==> config.mk <==
export PLATFORM = ihp-sg13g2
export DESIGN_NAME = vout_pixel_feeder
export DESIGN_NICKNAME = d
export VERILOG_FILES = /design/src/rtl/vout_pixel_feeder.sv
export SDC_FILE = /design/constraint.sdc
export NUM_CORES = 1
export LEC_CHECK = 0
export ABC_AREA = 0
export BUFFER_PORTS_ARGS = -buffer_cell sg13g2_buf_2
export CAP_MARGIN = 25
export CORE_MARGIN = 24
export CORE_UTILIZATION = 61
export CTS_CLUSTER_DIAMETER = 50
export DETAILED_ROUTE_END_ITERATION = 8
export GPL_ROUTABILITY_DRIVEN = 0
export HOLD_SLACK_MARGIN = 0.06
export PLACE_DENSITY = 0.82
export SYNTH_ARGS = -nofsm -noshare
export SYNTH_HDL_FRONTEND = slang
export SYNTH_SLANG_ARGS = --single-unit
==> constraint.sdc <==
create_clock -name clk -period 1.6 [get_ports clk]
set_input_delay 0.24 -clock clk [delete_from_list [all_inputs] [get_ports clk]]
set_output_delay 0.24 -clock clk [all_outputs]
set_load 0.03 [all_outputs]
==> src/rtl/vout_pixel_feeder.sv <==
//------------------------------------------------------------------------------
// vout_pixel_feeder : FIFO-buffered, SOF-locked pixel source for video output.
// Revision 1.0
//------------------------------------------------------------------------------
`default_nettype none

module vout_pixel_feeder #(
    parameter int DATA_WIDTH = 8,
    parameter int DEPTH_LOG2 = 4
) (
    input  logic                    clk,
    input  logic                    rst,
    input  logic                    s_valid,
    output logic                    s_ready,
    input  logic                    s_sof,
    input  logic [3*DATA_WIDTH-1:0] s_data,
    input  logic                    frame_start,
    input  logic                    pix_req,
    input  logic                    err_clr,
    output logic [DATA_WIDTH-1:0]   datar_o,
    output logic [DATA_WIDTH-1:0]   datag_o,
    output logic [DATA_WIDTH-1:0]   datab_o,
    output logic [DEPTH_LOG2:0]     level_o,
    output logic                    underflow_o,
    output logic                    misalign_o
);

    localparam int PIX_W   = 3 * DATA_WIDTH;
    localparam int ENTRY_W = PIX_W + 1;
    localparam int DEPTH   = 1 << DEPTH_LOG2;

    typedef enum logic [1:0] {
        SYNC       = 2'd0,
        WAIT_FRAME = 2'd1,
        RUN        = 2'd2
    } state_t;

    state_t               state;
    logic [ENTRY_W-1:0]   mem [DEPTH];
    logic [DEPTH_LOG2:0]  wr_ptr;
    logic [DEPTH_LOG2:0]  rd_ptr;
    logic                 empty;
    logic                 full;
    logic                 push;
    logic                 pop;
    logic [ENTRY_W-1:0]   head;
    logic                 head_sof;

    assign empty    = (wr_ptr == rd_ptr);
    assign full     = (wr_ptr[DEPTH_LOG2] != rd_ptr[DEPTH_LOG2]) &&
                      (wr_ptr[DEPTH_LOG2-1:0] == rd_ptr[DEPTH_LOG2-1:0]);
    assign s_ready  = !full && !rst;
    assign push     = s_valid && s_ready;
    assign head     = mem[rd_ptr[DEPTH_LOG2-1:0]];
    assign head_sof = head[ENTRY_W-1];
    assign level_o  = wr_ptr - rd_ptr;

    // SYNC drops non-SOF heads; RUN pops only on a served request.
    always_comb begin
        pop = 1'b0;
        case (state)
            SYNC:    pop = !empty && !head_sof;
            RUN:     pop = pix_req && !empty;
            default: pop = 1'b0;
        endcase
    end

    always_ff @(posedge clk) begin
        if (push) begin
            mem[wr_ptr[DEPTH_LOG2-1:0]] <= {s_sof, s_data};
        end
    end

    always_ff @(posedge clk) begin
        if (rst) begin
            state       <= SYNC;
            wr_ptr      <= '0;
            rd_ptr      <= '0;
            datar_o     <= '0;
            datag_o     <= '0;
            datab_o     <= '0;
            underflow_o <= 1'b0;
            misalign_o  <= 1'b0;
        end else begin
            if (push) wr_ptr <= wr_ptr + 1'b1;
            if (pop)  rd_ptr <= rd_ptr + 1'b1;

            if (err_clr) begin
                underflow_o <= 1'b0;
                misalign_o  <= 1'b0;
            end

            case (state)
                SYNC: begin
                    {datar_o, datag_o, datab_o} <= '0;
                    if (!empty && head_sof) state <= WAIT_FRAME;
                end
                WAIT_FRAME: begin
                    {datar_o, datag_o, datab_o} <= '0;
                    if (frame_start) state <= RUN;
                end
                RUN: begin
                    if (pix_req) begin
                        if (empty) {datar_o, datag_o, datab_o} <= '0;
                        else       {datar_o, datag_o, datab_o} <= head[PIX_W-1:0];
                    end
                    // Set events are written last so they override err_clr.
                    if (frame_start && (empty || !head_sof)) begin
                        misalign_o <= 1'b1;
                        state      <= SYNC;
                    end
                    if (pix_req && empty) begin
                        underflow_o <= 1'b1;
                        state       <= SYNC;
                    end
                end
                default: begin
                    {datar_o, datag_o, datab_o} <= '0;
                    state <= SYNC;
                end
            endcase
        end
    end

endmodule

`default_nettype wire

==> results.sh, run 1 <==
export IMPL_status="finished with violations"
export IMPL_violations="max-fanout violations, negative setup slack"
export IMPL_num_io_pins=63
export IMPL_cap_violations=0
export IMPL_post_route_period_util_pct=104
export IMPL_post_route_min_period_ps=1670
export IMPL_startpoint="rd_ptr[0]"
export IMPL_wl_um=66900
export IMPL_worst_slew_pin_slew_ps=325
export IMPL_antenna_found_initial=0
export IMPL_drv_fanout=1
export IMPL_clk_pin_slew_ps=20
export IMPL_reg2reg_from="rd_ptr[0]"
export IMPL_irDropWorstVdd_v=0.00941
export IMPL_initial_utilization_pct=62.5
export IMPL_seq_area_sq_mm=0.0217
export IMPL_vias=12100
export IMPL_fillers=1993
export IMPL_final_hold_viol_count=0
export IMPL_finalSetupViolations=31
export IMPL_port_buffers=62
export IMPL_die_area_sq_mm=0.0873
export IMPL_ys_warn_count=1
export IMPL_slew_viol_final=0
export IMPL_viasPerCell=6.02
export IMPL_synthesis_area_sq_mm=0.0374
export IMPL_drt_pass1_iterations=5
export IMPL_track_usage_pct=9.54
export IMPL_coreArea_sq_mm=0.0598
export IMPL_final_core_util_pct=77.7
export IMPL_dp_cells=1837
export IMPL_tapcell_inserted=0
export IMPL_worstPathMaxFanout=8
export IMPL_slew_headroom_pct=87.0
export IMPL_grt_start_max_net_pins=17
export IMPL_rsz0062_at_grt="true"
export IMPL_placed_cell_area_sq_mm=0.0413
export IMPL_power_per_cell_area_mw_per_mm2=679
export IMPL_final_area_sq_mm=0.0464
export IMPL_worst_slack_ps=-65.6
export IMPL_ys_seq_elements=442
export IMPL_drt_wirelength_per_cell_um=33.4
export IMPL_place_ws_ps=-46.1
export IMPL_detail_route_antenna_nets=0
export IMPL_hold_start="s_data[14]"
export IMPL_fin_hold_ws_ps=83.5
export IMPL_gr_total_overflow=0
export IMPL_n_antenna_cell=0
export IMPL_required_ps=1870
export IMPL_cellLeakagePower_nw=1250
export IMPL_dpl_hpwl_um=46600
export IMPL_avgSynthCellArea_sq_um=29.0
export IMPL_syn_instance_count=1288
export IMPL_multi_input_area_sq_mm=0.0135
export IMPL_drc=0
export IMPL_die_x_um=296
export IMPL_tns_ps=-946
export IMPL_ys_flop_type="dfrbpq_1"
export IMPL_skew_ps=6.39
export IMPL_grt_pass1_vias=12900
export IMPL_nNetsFinal=2009
export IMPL_syn_to_final_growth_pct=24.3
export IMPL_cts_root_buf="buf_8"
export IMPL_drtIter0Drc=579
export IMPL_worstSkewPairLatency_ps=400
export IMPL_htree_levels=4
export IMPL_stdcell_count=2004
export IMPL_critPathLaunchType="register"
export IMPL_cts_tree="done"
export IMPL_critical_path_class="register to register"
export IMPL_grt_pass1_wl_um=98100
export IMPL_yosysSeqAreaShare_pct=57.9
export IMPL_synth_cell_types=36
export IMPL_numCtsBuffers=79
export IMPL_num_rows=64
export IMPL_arrival_ps=1940
export IMPL_hold_class="primary input to register"
export IMPL_final_layout_size_suffix_gt1_share_pct=14.9
export IMPL_max_freq_ghz=0.600
export IMPL_cp_end_kind="register"
export IMPL_die_y_um=296
export IMPL_power_total_mw=31.6
export IMPL_cts_sinks=442
export IMPL_clk_path_buf_depth=3
-- path summary, 6_finish.rpt --
| path | cells after the start | to | slack, ps |
|---|---|---|---|
| max reg2reg | 10 | mem[10][0] | -70 |
| max | 10 | mem[10][0] | -70 |
| min | 2 | mem[4][14] | 80 |
| min reg2reg | 2 | datag_o[4] | 310 |
-- cells by family after synthesis --
family,Yosys count,synth area share (%)
AO/OA/AOI/OAI,41,1.16
XOR/XNOR,11,0.427
buffers and inverters,182,6.09
flip-flops,442,57.9
multiplexers,533,32.4
other,1,0.0194
AND/OR/NAND/NOR,78,1.91
-- final cells by class --
class                           count  share of cell area [%]
Clock buffer                       86                    8.12
Tie cell                          442                    6.91
Sequential cell                   442                    46.6
Timing Repair Buffer              318                    8.58
Multi-Input combinational cell    663                    29.1
Inverter                           32                   0.383
Clock inverter                     21                   0.301
-- synth_stat cells, types with 8 or more instances --
library cell	count	share of area, %
buf_4	15	0.58
buf_1	78	1.5
nor2b_1	8	0.19
mux2_1	410	20
a22oi_1	24	0.70
inv_1	31	0.45
mux4_1	123	13
dfrbpq_1	442	58
xnor2_1	9	0.35
nor2_1	19	0.37
and2_1	8	0.19
nand2_1	9	0.17
buf_16	8	0.97
buf_8	35	2.2
buf_2	14	0.34
-- routing by layer --
metal | wire [um] | share of wire (%) | GRT usage (%)
Metal4 | 1810 | 2.7 | 0.0628
Metal3 | 27100 | 41 | 14.4
Metal5 | 28 | 0.042 | 0
Metal2 | 37900 | 57 | 24.8
-- where the power goes --
part	internal (mW)	switching (mW)	total [mW]
logic	2.91	1.47	4.38
clock network	7.59	3.58	11.2
registers	15.8	0.240	16.0
-- registers in the layout, indices dropped and copies added (netlist names), named ones only --
| signal | count |
|---|---|
| datag_o | 8 |
| mem | 400 |
| state | 2 |
| underflow_o | 1 |
| wr_ptr | 5 |
| datab_o | 8 |
| rd_ptr | 5 |
| datar_o | 8 |
| misalign_o | 1 |
-- cell usage in the layout (no fill, tap or decap), drive strengths merged, types with 4 or more instances in the layout --
cell type and count:
a21oi 8, a22oi 24, and2 8, buf 383, dfrbpq 442, dlygate4sd3 21, inv 53, mux2 410
mux4 123, nand2 9, nand2b 7, nand3 6, nand4 4, nor2 19, nor2b 9, nor3 6
o21ai 6, tiehi 442, xnor2 9
-- worst max-delay path, cell delays in order (launching register included) --
cell,delay (ps)
dfrbpq_2,180
buf_1,80
xnor2_1,110
and4_2,140
a21oi_2,150
nand3_1,200
buf_1,150
nor2_2,120
buf_8,120
buf_8,100
mux2_1,180
-- repair_timing --
item,CTS,global route
endpoints found under the hold margin,52,0
hold buffers,21,0
setup buffers,10,29
resized for setup,17,66
setup endpoints to repair,91,268
cloned,0,0
pin swaps,7,17
No activity file was read; power rests on OpenSTA's default activity.
==> inputs of run 2 (changes only) <==
Settings changed: CTS_CLUSTER_SIZE set to 6, TNS_END_PERCENT set to 1.
==> results.sh, run 2 (synthesis results as in run 1) <==
export IMPL_status="finished with violations"
export IMPL_violations="max-fanout violations, negative setup slack"
export IMPL_final_hold_viol_count=0
export IMPL_hold_class="primary input to register"
export IMPL_slew_headroom_pct=87.2
export IMPL_clk_pin_slew_ps=20
export IMPL_wl_metal4_um=1540
export IMPL_max_stage_delay_ps=200
export IMPL_grt_pass1_wl_um=101000
export IMPL_syn_to_final_growth_pct=24.3
export IMPL_max_freq_ghz=0.619
export IMPL_final_area_sq_mm=0.0464
export IMPL_r2r_setup_slack_ps=10
export IMPL_skew_ps=8.12
export IMPL_numCtsBuffers=93
export IMPL_cp_cell_sequence="buf_8 -> nor2b_2 -> a21oi_2 -> a21oi_2 -> nor2_1 -> o21ai_1 -> xnor2_1 -> buf_2"
export IMPL_grt_pass1_vias=13100
export IMPL_dpl_hpwl_um=46600
export IMPL_worst_slack_ps=-15.9
export IMPL_finalSetupViolations=1
export IMPL_path_common_cell="a21oi_2"
export IMPL_drv_fanout=1
export IMPL_drc=0
export IMPL_drtIter0Drc=566
export IMPL_rsz0062_at_grt="true"
export IMPL_fin_hold_ws_ps=89.0
export IMPL_critPathLaunchType="register"
export IMPL_post_route_period_util_pct=101
export IMPL_gr_total_overflow=0
export IMPL_viasPerCell=6.08
export IMPL_tapcell_inserted=0
export IMPL_critical_path_class="register to primary output"
export IMPL_worst_slew_pin_slew_ps=321
export IMPL_antenna_found_initial=0
export IMPL_placed_cell_area_sq_mm=0.0413
export IMPL_port_buffers=62
export IMPL_die_area_sq_mm=0.0873
export IMPL_post_route_min_period_ps=1620
export IMPL_power_per_cell_area_mw_per_mm2=708
export IMPL_cellLeakagePower_nw=1260
export IMPL_routedLengthmetal2_um=38200
export IMPL_multi_input_area_sq_mm=0.0135
export IMPL_drt_pass1_iterations=4
export IMPL_htree_levels=4
export IMPL_drt_wirelength_per_cell_um=34.1
export IMPL_die_y_um=296
export IMPL_cts_tree="done"
export IMPL_num_io_pins=63
export IMPL_detail_route_antenna_nets=0
export IMPL_coreArea_sq_mm=0.0598
export IMPL_cts_sinks=442
export IMPL_irDropWorstVdd_v=0.00515
export IMPL_track_usage_pct=9.87
export IMPL_cp_end_kind="primary output"
export IMPL_num_rows=64
export IMPL_highest_layer="Metal4"
export IMPL_seq_area_sq_mm=0.0217
export IMPL_die_x_um=296
export IMPL_worstPathMaxFanout=6
export IMPL_cp_slowest_cell="dfrbpq_2"
export IMPL_arrival_ps=1380
export IMPL_fillers=1992
export IMPL_wl_metal3_um=27400
export IMPL_n_antenna_cell=0
export IMPL_slew_viol_final=0
export IMPL_layout_common_cells="tiehi (442), dfrbpq_1 (440), mux2_1 (410)"
export IMPL_cts_root_buf="buf_8"
export IMPL_worstSkewPairLatency_ps=400
export IMPL_cap_violations=0
export IMPL_grt_start_max_net_pins=17
export IMPL_nNetsFinal=1992
export IMPL_initial_utilization_pct=62.5
export IMPL_wl_um=67200
export IMPL_vias=12000
export IMPL_final_common_cell="tiehi"
export IMPL_required_ps=1360
export IMPL_largest_reg_flops=400
export IMPL_final_layout_size_suffix_gt1_share_pct=14.9
export IMPL_clk_path_buf_depth=3
==> run 2: cell type report <==
type,instances,area share (%)
Sequential cell,442,46.6
Inverter,32,0.383
Timing Repair Buffer,287,7.45
Clock inverter,7,0.0977
Multi-Input combinational cell,663,29.0
Tie cell,442,6.91
Clock buffer,98,9.48
==> run 2: path summary, 6_finish.rpt <==
check,depth (start not counted),end,from
setup / recovery,8,level_o[4],rd_ptr[0]
hold / removal,2,mem[12][14],s_data[14]
setup reg to reg,8,mem[2][14],wr_ptr[1]
hold reg to reg,1,state[0],state[1]
==> run 2: routing by layer <==
metal,vias up,global-route usage (%)
Metal4,0,0.348
Metal3,216,14.6
Metal2,5644,25.7
Metal1,6126,-
Metal5,-,0
==> run 2: report_power, final <==
group	switching [mW]	total [mW]	internal, mW
Clock	3.74	12.5	8.80
Combinational	1.47	4.32	2.85
Sequential	0.250	16.0	15.8
Total	5.46	32.9	27.4
==> run 2: through the flow <==
stage	total power [mW]	utilization, %	setup TNS (ps)	setup slack [ps]	std cells
3_3_place_gp	20.2	69.1	-120	-73.5	1837
6_report	32.9	77.7	-15.9	-15.9	1971
2_1_floorplan	19.6	-	0	160	1729
4_1_cts	32.9	77.2	-1030	-77.0	1965
3_5_place_dp	20.3	69.1	-594	-46.1	1837
5_1_grt	33.6	77.7	-3680	-137	1971
==> run 2: worst max-delay path, delay by kind of cell (launching register included) <==
family / cells / cell delay (ps)
AO/OA/AOI/OAI: 3 / 280
XOR/XNOR: 1 / 120
buffers and inverters: 2 / 210
flip-flops: 1 / 200
AND/OR/NAND/NOR: 2 / 170
==> run 2: timing repair <==
| item | CTS | global route |
|---|---|---|
| setup buffers | 4 | 5 |
| setup endpoints to repair | 126 | 339 |
| gates resized for setup | 18 | 36 |
| hold buffers | 19 | 1 |
| pin swaps | 6 | 6 |
| hold endpoints to repair | 50 | 2 |
==> inputs of run 3 (changes only) <==
Settings changed: TNS_END_PERCENT 1 to 50.
==> results.sh, run 3 (synthesis results as in run 1) <==
export IMPL_irDropWorstVdd_v=0.00522
export IMPL_cellLeakagePower_nw=1250
export IMPL_slew_viol_final=0
export IMPL_max_freq_ghz=0.621
export IMPL_post_route_min_period_ps=1610
export IMPL_status="finished with violations"
export IMPL_clk_pin_slew_ps=20
export IMPL_reg2reg_from="wr_ptr[1]"
export IMPL_final_core_util_pct=77.8
export IMPL_rsz0062_at_grt="true"
export IMPL_required_ps=1360
export IMPL_slew_headroom_pct=87.2
export IMPL_grt_start_max_net_pins=17
export IMPL_power_total_mw=32.9
export IMPL_grt_pass1_vias=13100
export IMPL_gr_total_overflow=0
export IMPL_drv_fanout=1
export IMPL_r2r_setup_slack_ps=30
export IMPL_syn_to_final_growth_pct=24.5
export IMPL_dpl_hpwl_um=46600
export IMPL_htree_levels=4
export IMPL_n_antenna_cell=0
export IMPL_worstPathMaxFanout=3
export IMPL_grt_pass1_wl_um=101000
export IMPL_drtIter0Drc=594
export IMPL_worst_slew_pin_slew_ps=321
export IMPL_reg2reg_depth=9
export IMPL_nNetsFinal=2006
export IMPL_startpoint="rd_ptr[0]"
export IMPL_path_common_cell="a21oi_2"
export IMPL_critPathLaunchType="register"
export IMPL_dp_cells=1837
export IMPL_detail_route_antenna_nets=0
export IMPL_drt_pass1_iterations=4
export IMPL_skew_ps=7.83
export IMPL_final_layout_size_suffix_gt1_share_pct=14.7
export IMPL_violations="max-fanout violations, negative setup slack"
export IMPL_cap_violations=0
export IMPL_num_rows=64
export IMPL_finalSetupViolations=1
export IMPL_antenna_found_initial=0
export IMPL_power_per_cell_area_mw_per_mm2=707
export IMPL_cts_sinks=442
export IMPL_vias=12100
export IMPL_layout_common_cells="tiehi (442), dfrbpq_1 (440), mux2_1 (410)"
export IMPL_cp_endpoint="level_o[4]"
export IMPL_viasPerCell=6.09
export IMPL_hold_class="primary input to register"
export IMPL_critical_path_class="register to primary output"
export IMPL_die_area_sq_mm=0.0873
export IMPL_cts_root_buf="buf_8"
export IMPL_tns_ps=-10.4
export IMPL_track_usage_pct=9.87
export IMPL_die_y_um=296
export IMPL_port_buffers=62
export IMPL_final_common_cell="tiehi"
export IMPL_num_io_pins=63
export IMPL_numCtsBuffers=93
export IMPL_cp_cell_sequence="buf_8 -> nor2b_2 -> a21oi_2 -> a21oi_2 -> nor2_1 -> o21ai_1 -> xnor2_1 -> buf_2"
export IMPL_worstSkewPairLatency_ps=400
export IMPL_final_area_sq_mm=0.0465
export IMPL_cp_end_kind="primary output"
export IMPL_fillers=1979
export IMPL_clk_path_buf_depth=3
export IMPL_worst_slack_ps=-10.4
export IMPL_final_hold_viol_count=0
export IMPL_post_route_period_util_pct=101
export IMPL_arrival_ps=1370
export IMPL_tapcell_inserted=0
export IMPL_drc=0
export IMPL_die_x_um=296
export IMPL_wl_um=67700
export IMPL_placed_cell_area_sq_mm=0.0413
export IMPL_rr_endpoint="mem[15][15]"
export IMPL_coreArea_sq_mm=0.0598
export IMPL_cts_tree="done"
export IMPL_cp_slowest_cell="dfrbpq_2"
export IMPL_max_stage_delay_ps=200
export IMPL_drt_wirelength_per_cell_um=34.1
export IMPL_stdcell_count=1985
export IMPL_initial_utilization_pct=62.5
export IMPL_largest_reg_flops=400
## run 3: changes by cell type in the layout (fill, tap and decap cells not counted), sizes merged
cell	before	now
buf	365	379
## run 3: worst min path at each step
stage	from	endpoint	slack, ps	cells past startpoint
after floorplan	wr_ptr[4]	wr_ptr[4]	280	1
after global placement	state[1]	state[0]	290	1
after detailed placement	datag_o[4]	datag_o[4]	300	2
after CTS	s_data[19]	mem[12][19]	60	2
after global routing	s_data[14]	mem[4][14]	70	2
final	s_data[14]	mem[12][14]	90	2
## run 3: layout make-up
cell class / instances / area [sq um] / share of cell area (%)
inverters: 32 / 178 / 0.382
flip-flops and latches: 442 / 21700 / 46.5
tie cells: 442 / 3210 / 6.89
repair buffers: 301 / 3560 / 7.64
multi-input cells: 663 / 13500 / 29.0
clock inverters: 7 / 45.4 / 0.0975
clock buffers: 98 / 4400 / 9.46
## run 3: critical path, delay by kind of cell, from the launching register on
family	cells	cell delay [ps]
AO/OA/AOI/OAI	3	290
flip-flops	1	200
buffers and inverters	2	200
AND/OR/NAND/NOR	2	170
XOR/XNOR	1	120
## run 3: stage by stage
stage                     hold WS, ps  setup WS (ps)
after floorplan                   281            160
after global placement            288          -73.5
after detailed placement          303          -46.1
after CTS                        61.3          -77.0
after global routing             65.3           -134
final                            87.7          -10.4
## run 3: what timing repair did
item / in CTS / in global routing
pin swaps: 6 / 6
endpoints found under the setup margin: 126 / 265
setup buffers: 9 / 15
gates resized for setup: 17 / 34
hold endpoints to repair: 50 / 2
hold buffers: 19 / 1
## run 3: report_power, final
part / internal, mW / switching (mW) / total [mW]
sequential: 15.8 / 0.250 / 16.0
combinational: 2.86 / 1.48 / 4.34
clock: 8.80 / 3.74 / 12.5
## run 3: routing by layer
metal	track usage (%)	wire (um)	vias up
Metal5	0	0	-
Metal4	0.319	1690	0
Metal3	14.6	27500	235
Metal2	25.7	38600	5701
Metal1	-	-	6158
